### config.mk
export PLATFORM = asap7
export DESIGN_NAME = ifu_fetch_queue
export DESIGN_NICKNAME = d
export VERILOG_FILES = /design/src/rtl/ifu_fetch_queue.sv
export SDC_FILE = /design/constraint.sdc
export NUM_CORES = 1
export LEC_CHECK = 0
export ABC_CLOCK_PERIOD_IN_PS = 520
export BUFFER_PORTS_ARGS = -buffer_cell BUFx3_ASAP7_75t_R
export CAP_MARGIN = 20
export CORE_ASPECT_RATIO = 1.1
export CORE_MARGIN = 3
export CORE_UTILIZATION = 55
export CORNER = TC
export DETAILED_ROUTE_END_ITERATION = 12
export PLACE_DENSITY = 0.84
export SKIP_CTS_REPAIR_TIMING = 1
export SLEW_MARGIN = 20
export SYNTH_ARGS = -nofsm -noshare
export SYNTH_HDL_FRONTEND = slang
export SYNTH_SLANG_ARGS = --single-unit
### constraint.sdc
# times in ps, capacitances in fF
create_clock -name clock -period 520 [get_ports clock]
set_input_delay 104 -clock clock [delete_from_list [all_inputs] [get_ports clock]]
set_output_delay 104 -clock clock [all_outputs]
set_load 0.5 [all_outputs]
### src/rtl/ifu_fetch_queue.sv
// rtl/ifu_fetch_queue.sv - pipelined instruction fetch with PC-tagged return queue and flush
module ifu_fetch_queue #(
   parameter int unsigned     XLEN            = 32,
   parameter int unsigned     DEPTH           = 4,
   parameter int unsigned     MAX_OUTSTANDING = 2,
   parameter logic [XLEN-1:0] RESET_PC        = 32'h8000_0000
) (
   input  logic                       clock,
   input  logic                       reset,
   input  logic                       flush,
   input  logic [XLEN-1:0]            flush_pc,
   output logic                       inst_valid,
   input  logic                       inst_ready,
   output logic [XLEN-1:0]            inst,
   output logic [XLEN-1:0]            inst_pc,
   output logic                       io_ifu_reqValid,
   input  logic                       io_ifu_reqReady,
   output logic [XLEN-1:0]            io_ifu_addr,
   input  logic                       io_ifu_respValid,
   input  logic [XLEN-1:0]            io_ifu_rdata,
   output logic [$clog2(DEPTH+1)-1:0] occupancy
);

   localparam int unsigned PW = $clog2(DEPTH);
   localparam int unsigned OW = $clog2(DEPTH+1);
   localparam int unsigned CW = $clog2(MAX_OUTSTANDING+1);
   localparam int unsigned SW = ((OW > CW) ? OW : CW) + 1;

   logic [XLEN-1:0] fetch_pc_q, fetch_pc_d;
   logic [XLEN-1:0] resp_pc_q, resp_pc_d;
   logic [CW-1:0]   outstanding_q, outstanding_d;
   logic [CW-1:0]   drop_cnt_q, drop_cnt_d;
   logic [PW-1:0]   wr_ptr_q, wr_ptr_d;
   logic [PW-1:0]   rd_ptr_q, rd_ptr_d;
   logic [OW-1:0]   occ_q, occ_d;
   logic [XLEN-1:0] mem_inst_q [DEPTH];
   logic [XLEN-1:0] mem_pc_q [DEPTH];

   logic [SW-1:0]   live_sum;
   logic            resp_fire;
   logic            accept;
   logic            drop_now;
   logic            push;
   logic            pop;
   logic            unused_flush_bits;

   // Instruction alignment is implied; the low target bits carry no information.
   assign unused_flush_bits = ^flush_pc[1:0];

   // Queue slots already taken plus live (not-to-be-dropped) requests; a request
   // only issues if its response is guaranteed a slot.
   assign live_sum        = SW'(occ_q) + SW'(outstanding_q) - SW'(drop_cnt_q);
   assign io_ifu_reqValid = reset && !flush
                            && (outstanding_q < CW'(MAX_OUTSTANDING))
                            && (live_sum < SW'(DEPTH));
   assign io_ifu_addr     = fetch_pc_q;

   assign resp_fire  = io_ifu_respValid && (outstanding_q != '0);
   assign accept     = io_ifu_reqValid && io_ifu_reqReady;
   assign drop_now   = resp_fire && (drop_cnt_q != '0);
   assign push       = resp_fire && !drop_now && !flush;
   assign pop        = inst_valid && inst_ready && !flush;

   assign inst_valid = (occ_q != '0);
   assign inst       = inst_valid ? mem_inst_q[rd_ptr_q] : '0;
   assign inst_pc    = inst_valid ? mem_pc_q[rd_ptr_q] : '0;
   assign occupancy  = occ_q;

   // Next-state: flush overrides everything and turns in-flight requests into drops.
   always_comb begin
      fetch_pc_d    = fetch_pc_q;
      resp_pc_d     = resp_pc_q;
      outstanding_d = outstanding_q;
      drop_cnt_d    = drop_cnt_q;
      wr_ptr_d      = wr_ptr_q;
      rd_ptr_d      = rd_ptr_q;
      occ_d         = occ_q;
      if (flush) begin
         fetch_pc_d    = {flush_pc[XLEN-1:2], 2'b00};
         resp_pc_d     = {flush_pc[XLEN-1:2], 2'b00};
         outstanding_d = outstanding_q - CW'(resp_fire);
         drop_cnt_d    = outstanding_q - CW'(resp_fire);
         wr_ptr_d      = '0;
         rd_ptr_d      = '0;
         occ_d         = '0;
      end else begin
         if (accept) begin
            fetch_pc_d = fetch_pc_q + XLEN'(4);
         end
         outstanding_d = outstanding_q + CW'(accept) - CW'(resp_fire);
         if (drop_now) begin
            drop_cnt_d = drop_cnt_q - CW'(1);
         end
         if (push) begin
            wr_ptr_d  = wr_ptr_q + PW'(1);
            resp_pc_d = resp_pc_q + XLEN'(4);
         end
         if (pop) begin
            rd_ptr_d = rd_ptr_q + PW'(1);
         end
         occ_d = occ_q + OW'(push) - OW'(pop);
      end
   end

   // Control state registers with asynchronous reset.
   always_ff @(posedge clock or negedge reset) begin
      if (!reset) begin
         fetch_pc_q    <= RESET_PC;
         resp_pc_q     <= RESET_PC;
         outstanding_q <= '0;
         drop_cnt_q    <= '0;
         wr_ptr_q      <= '0;
         rd_ptr_q      <= '0;
         occ_q         <= '0;
      end else begin
         fetch_pc_q    <= fetch_pc_d;
         resp_pc_q     <= resp_pc_d;
         outstanding_q <= outstanding_d;
         drop_cnt_q    <= drop_cnt_d;
         wr_ptr_q      <= wr_ptr_d;
         rd_ptr_q      <= rd_ptr_d;
         occ_q         <= occ_d;
      end
   end

   // Queue storage; contents are only visible through the valid-gated head outputs.
   always_ff @(posedge clock) begin
      if (push) begin
         mem_inst_q[wr_ptr_q] <= io_ifu_rdata;
         mem_pc_q[wr_ptr_q]   <= resp_pc_q;
      end
   end

   resp_without_request: assert property (@(posedge clock) disable iff (!reset)
      !(io_ifu_respValid && (outstanding_q == '0)));

endmodule

# Word level (Yosys, flattened, before mapping)
# Memories as Yosys holds them, arrays and structs flattened.
# Index checks and enable logic that the tools add are counted.
[totals] out_inout_bits=101 regBits=75 input_bits=70 ram_bits=256 word_cells=58 mem_count=2
[op_classes] magnitude_cmp=2 reduce_logical=19 muxes=16 add_sub_neg=12
[memory_table] name="mem_inst_q" words=4 width=32 read_ports=1 rd_clocked_by_memory_dff=0 wr=1 line="36" rtl="logic [XLEN-1:0] mem_inst_q [DEPTH];"
[memory_table] name="mem_pc_q" words=4 width=32 read_ports=1 rd_clocked_by_memory_dff=0 wr=1 line="37" rtl="logic [XLEN-1:0] mem_pc_q [DEPTH];"
[ops] operator="$mux W32" count=6
[ops] operator="$add A32 B3 Y32 const B" count=2
[ops] operator="$mux W2" count=7
[ops] operator="$reduce_bool A2 Y1" count=6
[ops] operator="$logic_and A1 B1 Y1" count=10
[ops] operator="$add A2 B1 Y2 const B" count=2
[ops] operator="$add A3 B2 Y4" count=1
[ops] operator="$lt A4 B3 Y1 const B" count=1
[ops] operator="$sub A2 B1 Y2" count=2
[ops] operator="$sub A4 B2 Y4" count=1
[ops] operator="$add A3 B1 Y3" count=1
[ops] operator="$mux W3" count=1
[ops] operator="$reduce_bool A3 Y1" count=1
[ops] operator="$sub A3 B1 Y3" count=1
[ops] operator="$add A2 B1 Y2" count=1
[ops] operator="$logic_not A1 Y1" count=2
[ops] operator="$lt A2 B2 Y1 const B" count=1
[ops] operator="$mux W1" count=2
[ops] operator="$sub A2 B1 Y2 const B" count=1

# Depth between registers and ports, before layout
# Gate-level depths: netlist (run 1).
[depth] ltp_word=9 ltp_mapped=11 mapped_depth_nobuf=9

# Least setup slack after synthesis (run 1)
# No wires, ideal clock.
[synth_path] path_type="reg2reg" startpoint="register outstanding_q[1]" endpoint="register fetch_pc_q[17], in the netlist io_ifu_addr[17]" path_slack_ps=98.0 setup_ps=28.3 synth_period_minus_slack_ps=422.0 n_path_buf=1 t_required_ps=491.7 path_stages_with_launch=10 arrival_ps=393.7 path_cell_list="DFFASRHQNx1 -> INVx1 -> FAx1 -> AO21x1 -> AND3x1 -> OR4x1 -> BUFx2 -> OR3x1 -> XNOR2x2 -> OAI21x1"
[synth_via] elab_chain_len=6 elab_cells_between_ends=8 cone_classes="add/sub: 2; order compare: 2; reduce/logical: 4"
[synth_rtl] item="start: declaration" line="31" rtl="logic [CW-1:0] outstanding_q, outstanding_d;"
[synth_rtl] item="start signal: assignment" line="118" rtl="outstanding_q <= outstanding_d;"
[synth_rtl] item="$add A3 B2 Y4" line="52" rtl="assign live_sum = SW'(occ_q) + SW'(outstanding_q) - SW'(drop_cnt_q);"
[synth_rtl] item="$sub A4 B2 Y4" line="52"
[synth_rtl] item="$lt A4 B3 Y1" line="55" rtl="&& (live_sum < SW'(DEPTH));"
[synth_rtl] item="$logic_and A1 B1 Y1 *" line="55"
[synth_rtl] item="$logic_and A1 B1 Y1 *" line="59" rtl="assign accept = io_ifu_reqValid && io_ifu_reqReady;"
[synth_rtl] item="$reduce_bool A2 Y1 (no source line) *"
[synth_rtl] item="end signal: assignment" line="116" rtl="fetch_pc_q <= fetch_pc_d;"
[synth_rtl] item="end: declaration" line="29" rtl="logic [XLEN-1:0] fetch_pc_q, fetch_pc_d;"
# Every way passes the cells marked *; elsewhere a longest branch is shown, timed or not.
# A chain may end at the register's enable or synchronous reset.

# Worst setup path after layout (run 1)
[layout_path] startpoint="register rd_ptr_q[0]" endpoint="output port inst[6]"
[layout_via] elab_chain_len=2
[layout_rtl] item="start: declaration" line="34" rtl="logic [PW-1:0] rd_ptr_q, rd_ptr_d;"
[layout_rtl] item="start signal: assignment" line="121" rtl="rd_ptr_q <= rd_ptr_d;"
[layout_rtl] item="$mem_v2 Z4 W32"
[layout_rtl] item="$mux W32" line="65" rtl="assign inst = inst_valid ? mem_inst_q[rd_ptr_q] : '0;"
[layout_rtl] item="end: declaration" line="14" rtl="output logic [XLEN-1:0] inst,"
# No other way between the ends.

==> results of run 1 <==
[cells in the final DEF, fill, tap and decap left out, types with 2 or more instances in the layout]
master         n
DFFHQNx1     248
NAND2x1      206
AO21x1       190
INVx1        177
BUFx3        177
AND2x2       149
OA21x2       130
OA211x2      124
NOR2x1        77
DFFASRHQNx1   71
TIEHIx1       71
AOI21x1       60
OR3x1         39
BUFx8         38
OR4x1         28
XNOR2x2       26
OAI21x1       21
AND3x1        14
AO32x1        14
OR5x1         14
XOR2x2        11
OR2x2          9
BUFx2          8
BUFx6f         8
BUFx4          6
BUFx4f         6
AND4x1         5
TIELOx1        4
AO221x1        3
BUFx24         3
AO31x2         2
FAx1           2
[state kept, by name (all words and copies together) (netlist names)]
name	count
wr_ptr_q	2
mem_inst_q	128
rd_ptr_q	2
resp_pc_q	30
io_ifu_addr	30
occupancy	3
drop_cnt_q	2
mem_pc_q	120
outstanding_q	2
[through the flow]
stage / worst slack, ps / instance area [um2] / setup TNS (ps)
5_1_grt: 3.026 / 253.7 / 0
3_5_place_dp: 74.58 / 244.2 / 0
4_1_cts: 24.75 / 253.7 / 0
2_1_floorplan: 98.00 / 234.1 / 0
3_3_place_gp: 86.36 / 244.2 / 0
6_report: -2.412 / 253.7 / -5.973
[report_power, final]
| part | switching [mW] | internal [mW] |
|---|---|---|
| logic | 0.487 | 0.665 |
| clock network | 0.253 | 0.341 |
| registers | 0.128 | 1.01 |
| total | 0.868 | 2.02 |
[synth_stat cells (all sizes together) (5+ instances only)]
cell type	number	area share, %
DFFHQN	248	31
NAND2	206	7.8
AO21	190	7.2
INV	177	3.4
BUF	159	5.1
AND2	149	5.6
OA21	130	5.7
OA211	124	6.3
NOR2	77	2.9
DFFASRHQN	71	12
AOI21	60	3.0
OR3	39	1.5
OR4	28	1.2
XNOR2	27	1.9
OAI21	21	1.1
AND3	14	0.53
AO32	14	0.71
OR5	14	0.71
XOR2	11	0.76
OR2	9	0.34
AND4	5	0.22
[cell type report]
| class | instances | area share [%] |
|---|---|---|
| Multi-Input combinational cell | 1131 | 44.17 |
| Sequential cell | 319 | 39.11 |
| Timing Repair Buffer | 187 | 6.816 |
| Clock buffer | 60 | 3.712 |
| Inverter | 177 | 3.057 |
| Tap cell | 156 | 1.793 |
| Tie cell | 75 | 1.293 |
| Clock inverter | 2 | 0.04597 |
[routing by layer]
metal	vias to the layer above	global-route usage (%)	part of all wire, %
M1	6124	-	-
M2	8600	18.26	35
M3	1020	15.71	47
M4	114	3.816	15
M5	4	1.772	3.1
M6	0	0	0
M7	-	0	0
[logic make-up (layout without fill, tap and decap cells)]
kind of cell	after synthesis	count (layout)	synth area share (%)
AOI/OAI and AO/OA	548	548	24.69
xor gates and xnor gates	38	38	2.646
adders and majority gates	2	2	0.1768
buffers and inverters	336	426	8.455
DFF	319	319	42.98
other	2	75	0.03789
and+or+nand+nor	543	543	21.02
[how the worst min path moves through the flow]
stage,start,to,slack (ps),cells past startpoint
floorplan,mem_pc_q[1][24]$_DFFE_PP_,mem_pc_q[1][24]$_DFFE_PP_,64,2
global placement,mem_pc_q[1][24]$_DFFE_PP_,mem_pc_q[1][24]$_DFFE_PP_,66,2
detailed placement,mem_pc_q[1][24]$_DFFE_PP_,mem_pc_q[1][24]$_DFFE_PP_,66,2
CTS,flush_pc[8],resp_pc_q[8]$_DFFE_PN0P_,19,2
global route,flush_pc[15],resp_pc_q[15]$_DFFE_PN0P_,15,2
finish,reset,occupancy[2]$_DFF_PN0_,22,2
==> results.ini, run 1 <==
[setup_path]
crit_arrival_ps = 418
worst-setup-path-type = flop to output port
crit_start = rd_ptr_q[0]$_DFFE_PN0P_
cp_max_fo = 123
startpoint_type = flop
cp-end-kind = output port
cpMaxStageDelayCell = DFFASRHQNx1
cp.depth = 5
path_cells = BUFx24 -> NAND2x1 -> OA211x2 -> OA21x2 -> BUFx3
reg2reg_depth = 8
r2r_slack_ps = 69
rr_startpoint = outstanding_q[1]$_DFF_PN0_
crit_path_end = inst[6]
crit_family = flip-flops
regToRegEndpoint = io_ifu_addr[15]$_DFFE_PN0P_
crit_path_max_incr_delay_ps = 91
path_buf_inv = 2
critPathRequiredTime_ps = 416

[sta]
worst_slew_pin_slew_ps = 228.3
fmax_mhz = 1914
final.period_utilization_pct = 100.5
holdWs_ps = 21.59
timing.slew.headroom_pct = 28.67
rsz0062_at_grt = false
final_hold_viol_count = 0
maxSlewViolCount = 0
finalWorstSetupSlack_ps = -2.412
post-route-min-period_ps = 522.4
setup_violations = 3
clock_skew_ps = 7.823

[clock_network]
clk_pin_slew_worst_paths_ps = 16
clk_latency_ps = 99
htreeDepth = 2
cts_buffers = 38
root_buffer = BUFx4
cts_tree = done
clk_path_buf_depth = 3
cts.sink_count = 319

[placement]
numPortBuffers = 164
place_hpwl_um = 3214
dp_cells = 2045
globalplace.congestion = 0.5495

[layout]
drive_above_1_share_pct = 35.88
post-route-util_pct = 61.80
multi_input_area_um2 = 112.1
n_antenna_cell = 0
final_nets = 2001
layout.cells.non_filler = 2107
area_growth_pct = 9.876
regArea_um2 = 99.23
n_fill_cell = 2047

[pwr]
p_leak_nw = 229.8
p_total_mw = 2.886
peakVddDrop_v = 0.003952
p_per_area_nw_per_um2 = 11380

[detailed_routing]
postRouteAntennaNets = 0
vias_per_cell = 7.528
wl_m4_um = 727
routed_wirelength_um = 4860
drc = 0
detail_route.wl_per_cell_um = 2.307
drt_iter0_markers = 432
vias = 15860
dr.pass1.iters = 4
drt-m2-wl_um = 1721
wl_m3_um = 2260

[floorplanning]
initial_core_util_pct = 56.24
ios = 171
rows = 78
dieHeight_um = 27.49
chipWidth_um = 25.54
core-area_um2 = 410.5
die_area_um2 = 702.0

[run_status]
status = complete, but fails checks
violations = setup timing

[synth]
ys_seq_area_share_pct = 42.98
synth.distinct_cells = 35
syn-instance-count = 1788
async_flop_share_pct = 22.26
yosysWarnings = 1
ys_ff_latch = 319
synth_area_per_cell_um2 = 0.1291
synthFlopType = DFFHQNx1
syn-cell-area_um2 = 230.9

[hold_path]
hp-class = input pin to asynchronous set/reset pin

[global_route]
grt_pass1_wl_um = 7582
grt_pass1_vias = 14540
grt_usage_pct = 8.093
grt_max_degree = 124
grt_overflow = 0

[job]
cap_violations = 0

(Power assumes the default switching activity.)
==> run 2, diff against run 1 <==
ABC_CLOCK_PERIOD_IN_PS = 600   (was 520)
CORE_ASPECT_RATIO = 1.2   (was 1.1)
clock period = 600 ps   (was 520 ps; I/O delays follow)
==> results.ini, run 2 (synthesis results as in run 1) <==
[clock_network]
cts_buffers = 18  ; -53%
htreeDepth = 1  ; -1
cts_tree = done
clk_pin_slew_worst_paths_ps = 21  ; +5 ps
clk_latency_ps = 90  ; -9 ps
cts.sink_count = 319  ; unchanged
root_buffer = BUFx8
clk_path_buf_depth = 3  ; unchanged

[placement]
pre_cts_ws_ps = 129.9  ; +55.30 ps
globalplace.congestion = 0.5564  ; +1.3%
numPortBuffers = 164  ; unchanged
place_hpwl_um = 3216  ; about the same

[pwr]
p_per_area_nw_per_um2 = 9677  ; -15%
p_leak_nw = 226.9  ; -1.3%
peakVddDrop_v = 0.004493  ; +14%
p_total_mw = 2.431  ; -16%

[sta]
setup_violations = 0  ; -3
maxSlewViolCount = 0  ; unchanged
timing.slew.headroom_pct = 19.02  ; -9.6 points
finalSetupTns_ps = 0  ; +5.973 ps
post-route-min-period_ps = 533.1
fmax_mhz = 1876
final_hold_viol_count = 0  ; unchanged
final.period_utilization_pct = 88.86
worst_slew_pin_slew_ps = 259.1  ; +30.87 ps
rsz0062_at_grt = false
holdWs_ps = 33.23  ; +11.64 ps
clock_skew_ps = 11.20  ; +3.376 ps
finalWorstSetupSlack_ps = 66.85  ; +69.27 ps

[global_route]
grt_overflow = 0  ; unchanged
grt_pass1_wl_um = 7431  ; -2.0%
grt_usage_pct = 7.911  ; -0.18 points
grt_max_degree = 91  ; -27%
grt_pass1_vias = 14470  ; -0.49%

[floorplanning]
rows = 82  ; +5.1%
chipWidth_um = 24.70  ; -3.3%
dieHeight_um = 28.45  ; +3.5%
core-area_um2 = 412.5  ; +0.47%
initial_core_util_pct = 55.98  ; -0.26 points
ios = 171  ; unchanged
die_area_um2 = 702.7  ; +0.10%

[detailed_routing]
detail_route.wl_per_cell_um = 2.296  ; -0.48%
routed_wirelength_um = 4784  ; -1.6%
drc = 0  ; unchanged
drt_iter0_markers = 438  ; +1.4%
vias = 15590  ; -1.7%
dr.pass1.iters = 5  ; +1
vias_per_cell = 7.482  ; -0.62%
postRouteAntennaNets = 0  ; unchanged

[layout]
regMostFlops = mem_inst_q
largest_reg_flops = 128  ; unchanged
drive_above_1_share_pct = 34.90  ; -0.98 points
final_cell_mix = DFFHQNx1, NAND2x1, AO21x1, BUFx3, INVx1
area_growth_pct = 8.790
n_antenna_cell = 0  ; unchanged
n_fill_cell = 2055  ; +0.39%
post-route-util_pct = 60.90  ; -0.90 points
final_common_cell = DFFHQNx1
final_nets = 1980  ; -1.0%
multi_input_area_um2 = 112.1  ; unchanged
regArea_um2 = 99.23  ; unchanged
reg_top3 = mem_inst_q: 128 flops, mem_pc_q: 120 flops

[hold_path]
hp-class = input pin to asynchronous set/reset pin

[setup_path]
startpoint_type = flop
critPathRequiredTime_ps = 480  ; +64 ps
reg2reg_depth = 8  ; unchanged
worst-setup-path-type = flop to output port
cp_max_fo = 8  ; -93%
crit_arrival_ps = 413  ; -5 ps
cp-end-kind = output port

[run_status]
status = complete, no violations

[job]
cap_violations = 0  ; unchanged

==> run 2: critical path: stages, from the launching register on <==
cell         delay (ps)
DFFASRHQNx1          85
INVx1                38
FAx1                 73
AO21x1               37
AO221x1              37
AND4x1               33
BUFx3                19
==> run 2: power breakdown <==
part / internal (mW) / total (mW) / leakage [nW] / switching, mW
clock: 0.228 / 0.446 / 10.5 / 0.218
combinational: 0.573 / 0.996 / 150 / 0.423
sequential: 0.875 / 0.988 / 66.8 / 0.113
==> run 2: area by class of cell <==
| type | instances | share of cell area, % |
|---|---|---|
| Clock buffer | 27 | 2.589 |
| Clock inverter | 5 | 0.2670 |
| Inverter | 177 | 3.088 |
| Multi-Input combinational cell | 1131 | 44.61 |
| Sequential cell | 319 | 39.50 |
| Tap cell | 164 | 1.904 |
| Tie cell | 75 | 1.306 |
| Timing Repair Buffer | 186 | 6.733 |
==> run 2: final timing paths <==
check / from / end / slack, ps
max in group asynchronous: reset / resp_pc_q[31]$_DFFE_PN1P_ / 407
hold / removal: reset / occupancy[2]$_DFF_PN0_ / 33
min in group clock: flush_pc[15] / resp_pc_q[15]$_DFFE_PN0P_ / 50
setup / recovery: outstanding_q[1]$_DFF_PN0_ / io_ifu_reqValid / 67
hold reg to reg: mem_pc_q[1][24]$_DFFE_PP_ / mem_pc_q[1][24]$_DFFE_PP_ / 66
setup reg to reg: outstanding_q[1]$_DFF_PN0_ / io_ifu_addr[15]$_DFFE_PN0P_ / 121
==> run 2: per-layer routing <==
| layer | vias up | track usage [%] | routed length, um |
|---|---|---|---|
| M1 | 6071 | - | - |
| M2 | 8505 | 17.24 | 1709 |
| M3 | 922 | 16.27 | 2288 |
| M4 | 94 | 3.515 | 669 |
| M5 | 0 | 1.348 | 116 |
| M6 | 0 | 0 | 0 |
| M7 | - | 0 | 0 |
==> run 2: metrics by stage <==
| step | cells | area, um2 |
|---|---|---|
| 2_1_floorplan | 1861 | 234.1 |
| 3_3_place_gp | 2052 | 244.0 |
| 3_5_place_dp | 2052 | 244.0 |
| 4_1_cts | 2084 | 251.2 |
| 5_1_grt | 2084 | 251.2 |
| 6_report | 2084 | 251.2 |
==> run 3, diff against run 2 <==
ABC_AREA = 1   (was unset)
CELL_PAD_IN_SITES_DETAIL_PLACEMENT = 2   (was unset)
CELL_PAD_IN_SITES_GLOBAL_PLACEMENT = 2   (was unset)
CORE_UTILIZATION = 40   (was 55)
HOLD_SLACK_MARGIN = 6.0   (was unset)
PLACE_DENSITY = 0.89   (was 0.84)
==> results.ini, run 3 <==
[job]
cap_violations = 0  ; unchanged

[layout]
regArea_um2 = 99.23  ; unchanged
final_cell_mix = AO21x1, OAI21x1, DFFHQNx1, BUFx3, NOR2x1
area_growth_pct = 7.578
final_common_cell = AO21x1
n_antenna_cell = 0  ; unchanged
n_fill_cell = 3712  ; +81%
reg_top3 = mem_inst_q: 128 flops, mem_pc_q: 120 flops
regMostFlops = mem_inst_q
multi_input_area_um2 = 131.7  ; +18%
largest_reg_flops = 128  ; unchanged
final_nets = 2107  ; +6.4%
drive_above_1_share_pct = 16.23  ; -19 points

[synth]
yosysMostFrequentCell = AO21x1
async_flop_share_pct = 22.26  ; unchanged
yosysTopAreaCellShare_pct = 28.83  ; -2.5 points
synth_top_area_cell = DFFHQNx1
ys_seq_area_share_pct = 39.55  ; -3.4 points
synth.area.top_cells = DFFHQNx1, AO21x1, OAI21x1, DFFASRHQNx1, AOI21x1
syn-cell-area_um2 = 250.9  ; +8.7%
yosysWarnings = 1  ; unchanged
ys_ff_latch = 319  ; unchanged
synth.distinct_cells = 35  ; unchanged
ys_top_cells_by_count = AO21x1, OAI21x1, DFFHQNx1
synthFlopType = DFFHQNx1
synth_area_per_cell_um2 = 0.1303  ; +0.87%
syn-instance-count = 1926  ; +7.7%

[clock_network]
clk_latency_ps = 90  ; about the same
htreeDepth = 1  ; unchanged
clk_path_buf_depth = 3  ; unchanged
cts_tree = done
cts_buffers = 19  ; +1
clk_pin_slew_worst_paths_ps = 19  ; -3 ps
cts.sink_count = 319  ; unchanged
root_buffer = BUFx8

[setup_path]
startpoint_type = flop
worst-setup-path-type = flop to output port
cpMaxStageDelayCell = DFFASRHQNx1
crit_family = buffers and inverters
crit_arrival_ps = 436  ; +23 ps
crit_path_max_incr_delay_ps = 83  ; -2 ps
critPathRequiredTime_ps = 480  ; about the same
path_buf_inv = 4  ; +2
path_cells = INVx1 -> OR3x1 -> INVx3 -> BUFx6f -> AOI21x1 -> BUFx3
cp_max_fo = 26  ; +18
cp-end-kind = output port
r2r_slack_ps = 162  ; +42 ps

[sta]
fmax_mhz = 1798  ; -4.1%
clock_skew_ps = 8.745  ; -2.454 ps
maxSlewViolCount = 0  ; unchanged
finalSetupTns_ps = 0  ; unchanged
final.period_utilization_pct = 92.69  ; +3.8 points
post-route-min-period_ps = 556.1  ; +22.97 ps
worst_slew_pin_slew_ps = 259.4  ; +0.2992 ps
final_hold_viol_count = 0  ; unchanged
setup_violations = 0  ; unchanged
timing.slew.headroom_pct = 18.93  ; -0.093 points
rsz0062_at_grt = false

[floorplanning]
die_area_um2 = 964.9  ; +37%
chipWidth_um = 28.86  ; +17%
initial_core_util_pct = 40.77  ; -15 points
ios = 171  ; unchanged
rows = 100  ; +22%
core-area_um2 = 615.3  ; +49%
dieHeight_um = 33.43  ; +18%

[detailed_routing]
vias_per_cell = 7.980  ; +6.7%
detail_route.wl_per_cell_um = 2.992  ; +30%
drt_iter0_markers = 389  ; -11%
drc = 0  ; unchanged
dr.pass1.iters = 4  ; -1
routed_wirelength_um = 6716  ; +40%
vias = 17920  ; +15%
postRouteAntennaNets = 0  ; unchanged

[pwr]
p_total_mw = 2.552  ; +5.0%
peakVddDrop_v = 0.003166  ; -30%
seqPwrFrac_pct = 41.5  ; +0.9 points
p_int_mw = 1.633  ; -2.6%
swShare_pct = 35.99  ; +5.0 points
combinationalPowerShare_pct = 40.9  ; about the same
p_clk_share_pct = 17.6  ; -0.8 points
p_leak_nw = 221.5  ; -2.4%
p_sw_mw = 0.9186  ; +22%
p_per_area_nw_per_um2 = 9457  ; -2.3%

[hold_path]
hp-class = input pin to asynchronous set/reset pin

[run_status]
status = complete, no violations

[global_route]
grt_pass1_vias = 17410  ; +20%
grt_usage_pct = 8.108  ; +0.20 points
grt_max_degree = 127  ; +40%
grt_pass1_wl_um = 10130  ; +36%
grt_overflow = 0  ; unchanged

[placement]
numPortBuffers = 164  ; unchanged
place_hpwl_um = 4554  ; +42%
globalplace.congestion = 0.5464  ; -1.8%

==> run 3: changes by cell type after synthesis, moves of 35 or more <==
cell | before | now
OAI21x1 | 21 | 288
AND2x2 | 149 | 38
AO21x1 | 190 | 531
OR3x1 | 39 | 4
NOR2x1 | 77 | 115
INVx1 | 177 | 114
AOI21x1 | 60 | 102
OA21x2 | 130 | 18
OA211x2 | 124 | 2
NAND2x1 | 206 | 110
==> run 3: power groups by stage <==
stage          sequential, mW  clock [mW]  combinational (mW)
3_5_place_dp             1.08           0                1.05
2_1_floorplan            1.01           0               0.873
3_3_place_gp             1.07           0                1.03
4_1_cts                  1.06       0.453                1.06
5_1_grt                  1.07       0.472                1.10
6_report                 1.06       0.449                1.04
==> run 3: kinds of logic (layout without fill, tap and decap cells) <==
kind of cell	count (synthesis)	count (layout)	synth area share [%]
and+or+nand+nor	330	330	12.44
other	2	75	0.03487
adders and majority gates	2	2	0.1627
DFF	319	319	39.55
xor gates and xnor gates	32	32	2.046
buffers and inverters	294	340	7.898
AOI/OAI and AO/OA	947	947	37.87
==> run 3: worst reg2reg max path, stage delays in order (launching register included) <==
cell,delay [ps]
DFFASRHQNx1,65
INVx1,36
FAx1,56
INVx1,19
AOI21x1,27
AND2x2,34
NOR2x1,17
AOI21x1,57
BUFx3,66
AOI21x1,25
NAND2x1,14
==> run 3: layout make-up <==
class | count | area share [%]
multi-input combinational | 1311 | 48.81
sequential | 319 | 36.77
timing repair buffer | 194 | 6.483
clock buffer | 27 | 2.409
tap | 200 | 2.161
inverter | 115 | 1.923
tie | 75 | 1.215
clock inverter | 4 | 0.2269
==> run 3: per-stage QoR <==
step,hold WS (ps),setup WS [ps],util (%),area [um2],cells
6_report,33.66,43.88,43.86,269.9,2245
5_1_grt,29.40,27.60,43.86,269.9,2245
4_1_cts,31.07,45.08,43.86,269.9,2245
3_5_place_dp,62.89,119.0,42.71,262.8,2214
3_3_place_gp,62.16,121.3,42.71,262.8,2214
2_1_floorplan,61.07,240.6,-,254.1,1999
==> run 3: per-layer routing <==
layer / track usage [%] / wire length [um] / vias up
M1: - / - / 6654
M2: 17.75 / 2546 / 10400
M3: 17.66 / 3442 / 765
M4: 2.488 / 592 / 97
M5: 1.105 / 134 / 2
M6: 0 / 0 / 0
M7: 0 / 0 / -
==> run 3: final timing paths <==
check / from / cells after the start / end
worst max-delay path: occupancy[0]$_DFF_PN0_ / 6 / inst[3]
worst min-delay path: reset / 1 / io_ifu_addr[30]$_DFFE_PN0P_
worst max register to register: occupancy[1]$_DFF_PN0_ / 10 / io_ifu_addr[7]$_DFFE_PN0P_
max in group asynchronous: reset / 2 / resp_pc_q[31]$_DFFE_PN1P_
min in group clock: flush_pc[13] / 3 / io_ifu_addr[13]$_DFFE_PN0P_
worst min register to register: mem_inst_q[0][27]$_DFFE_PP_ / 2 / mem_inst_q[0][27]$_DFFE_PP_
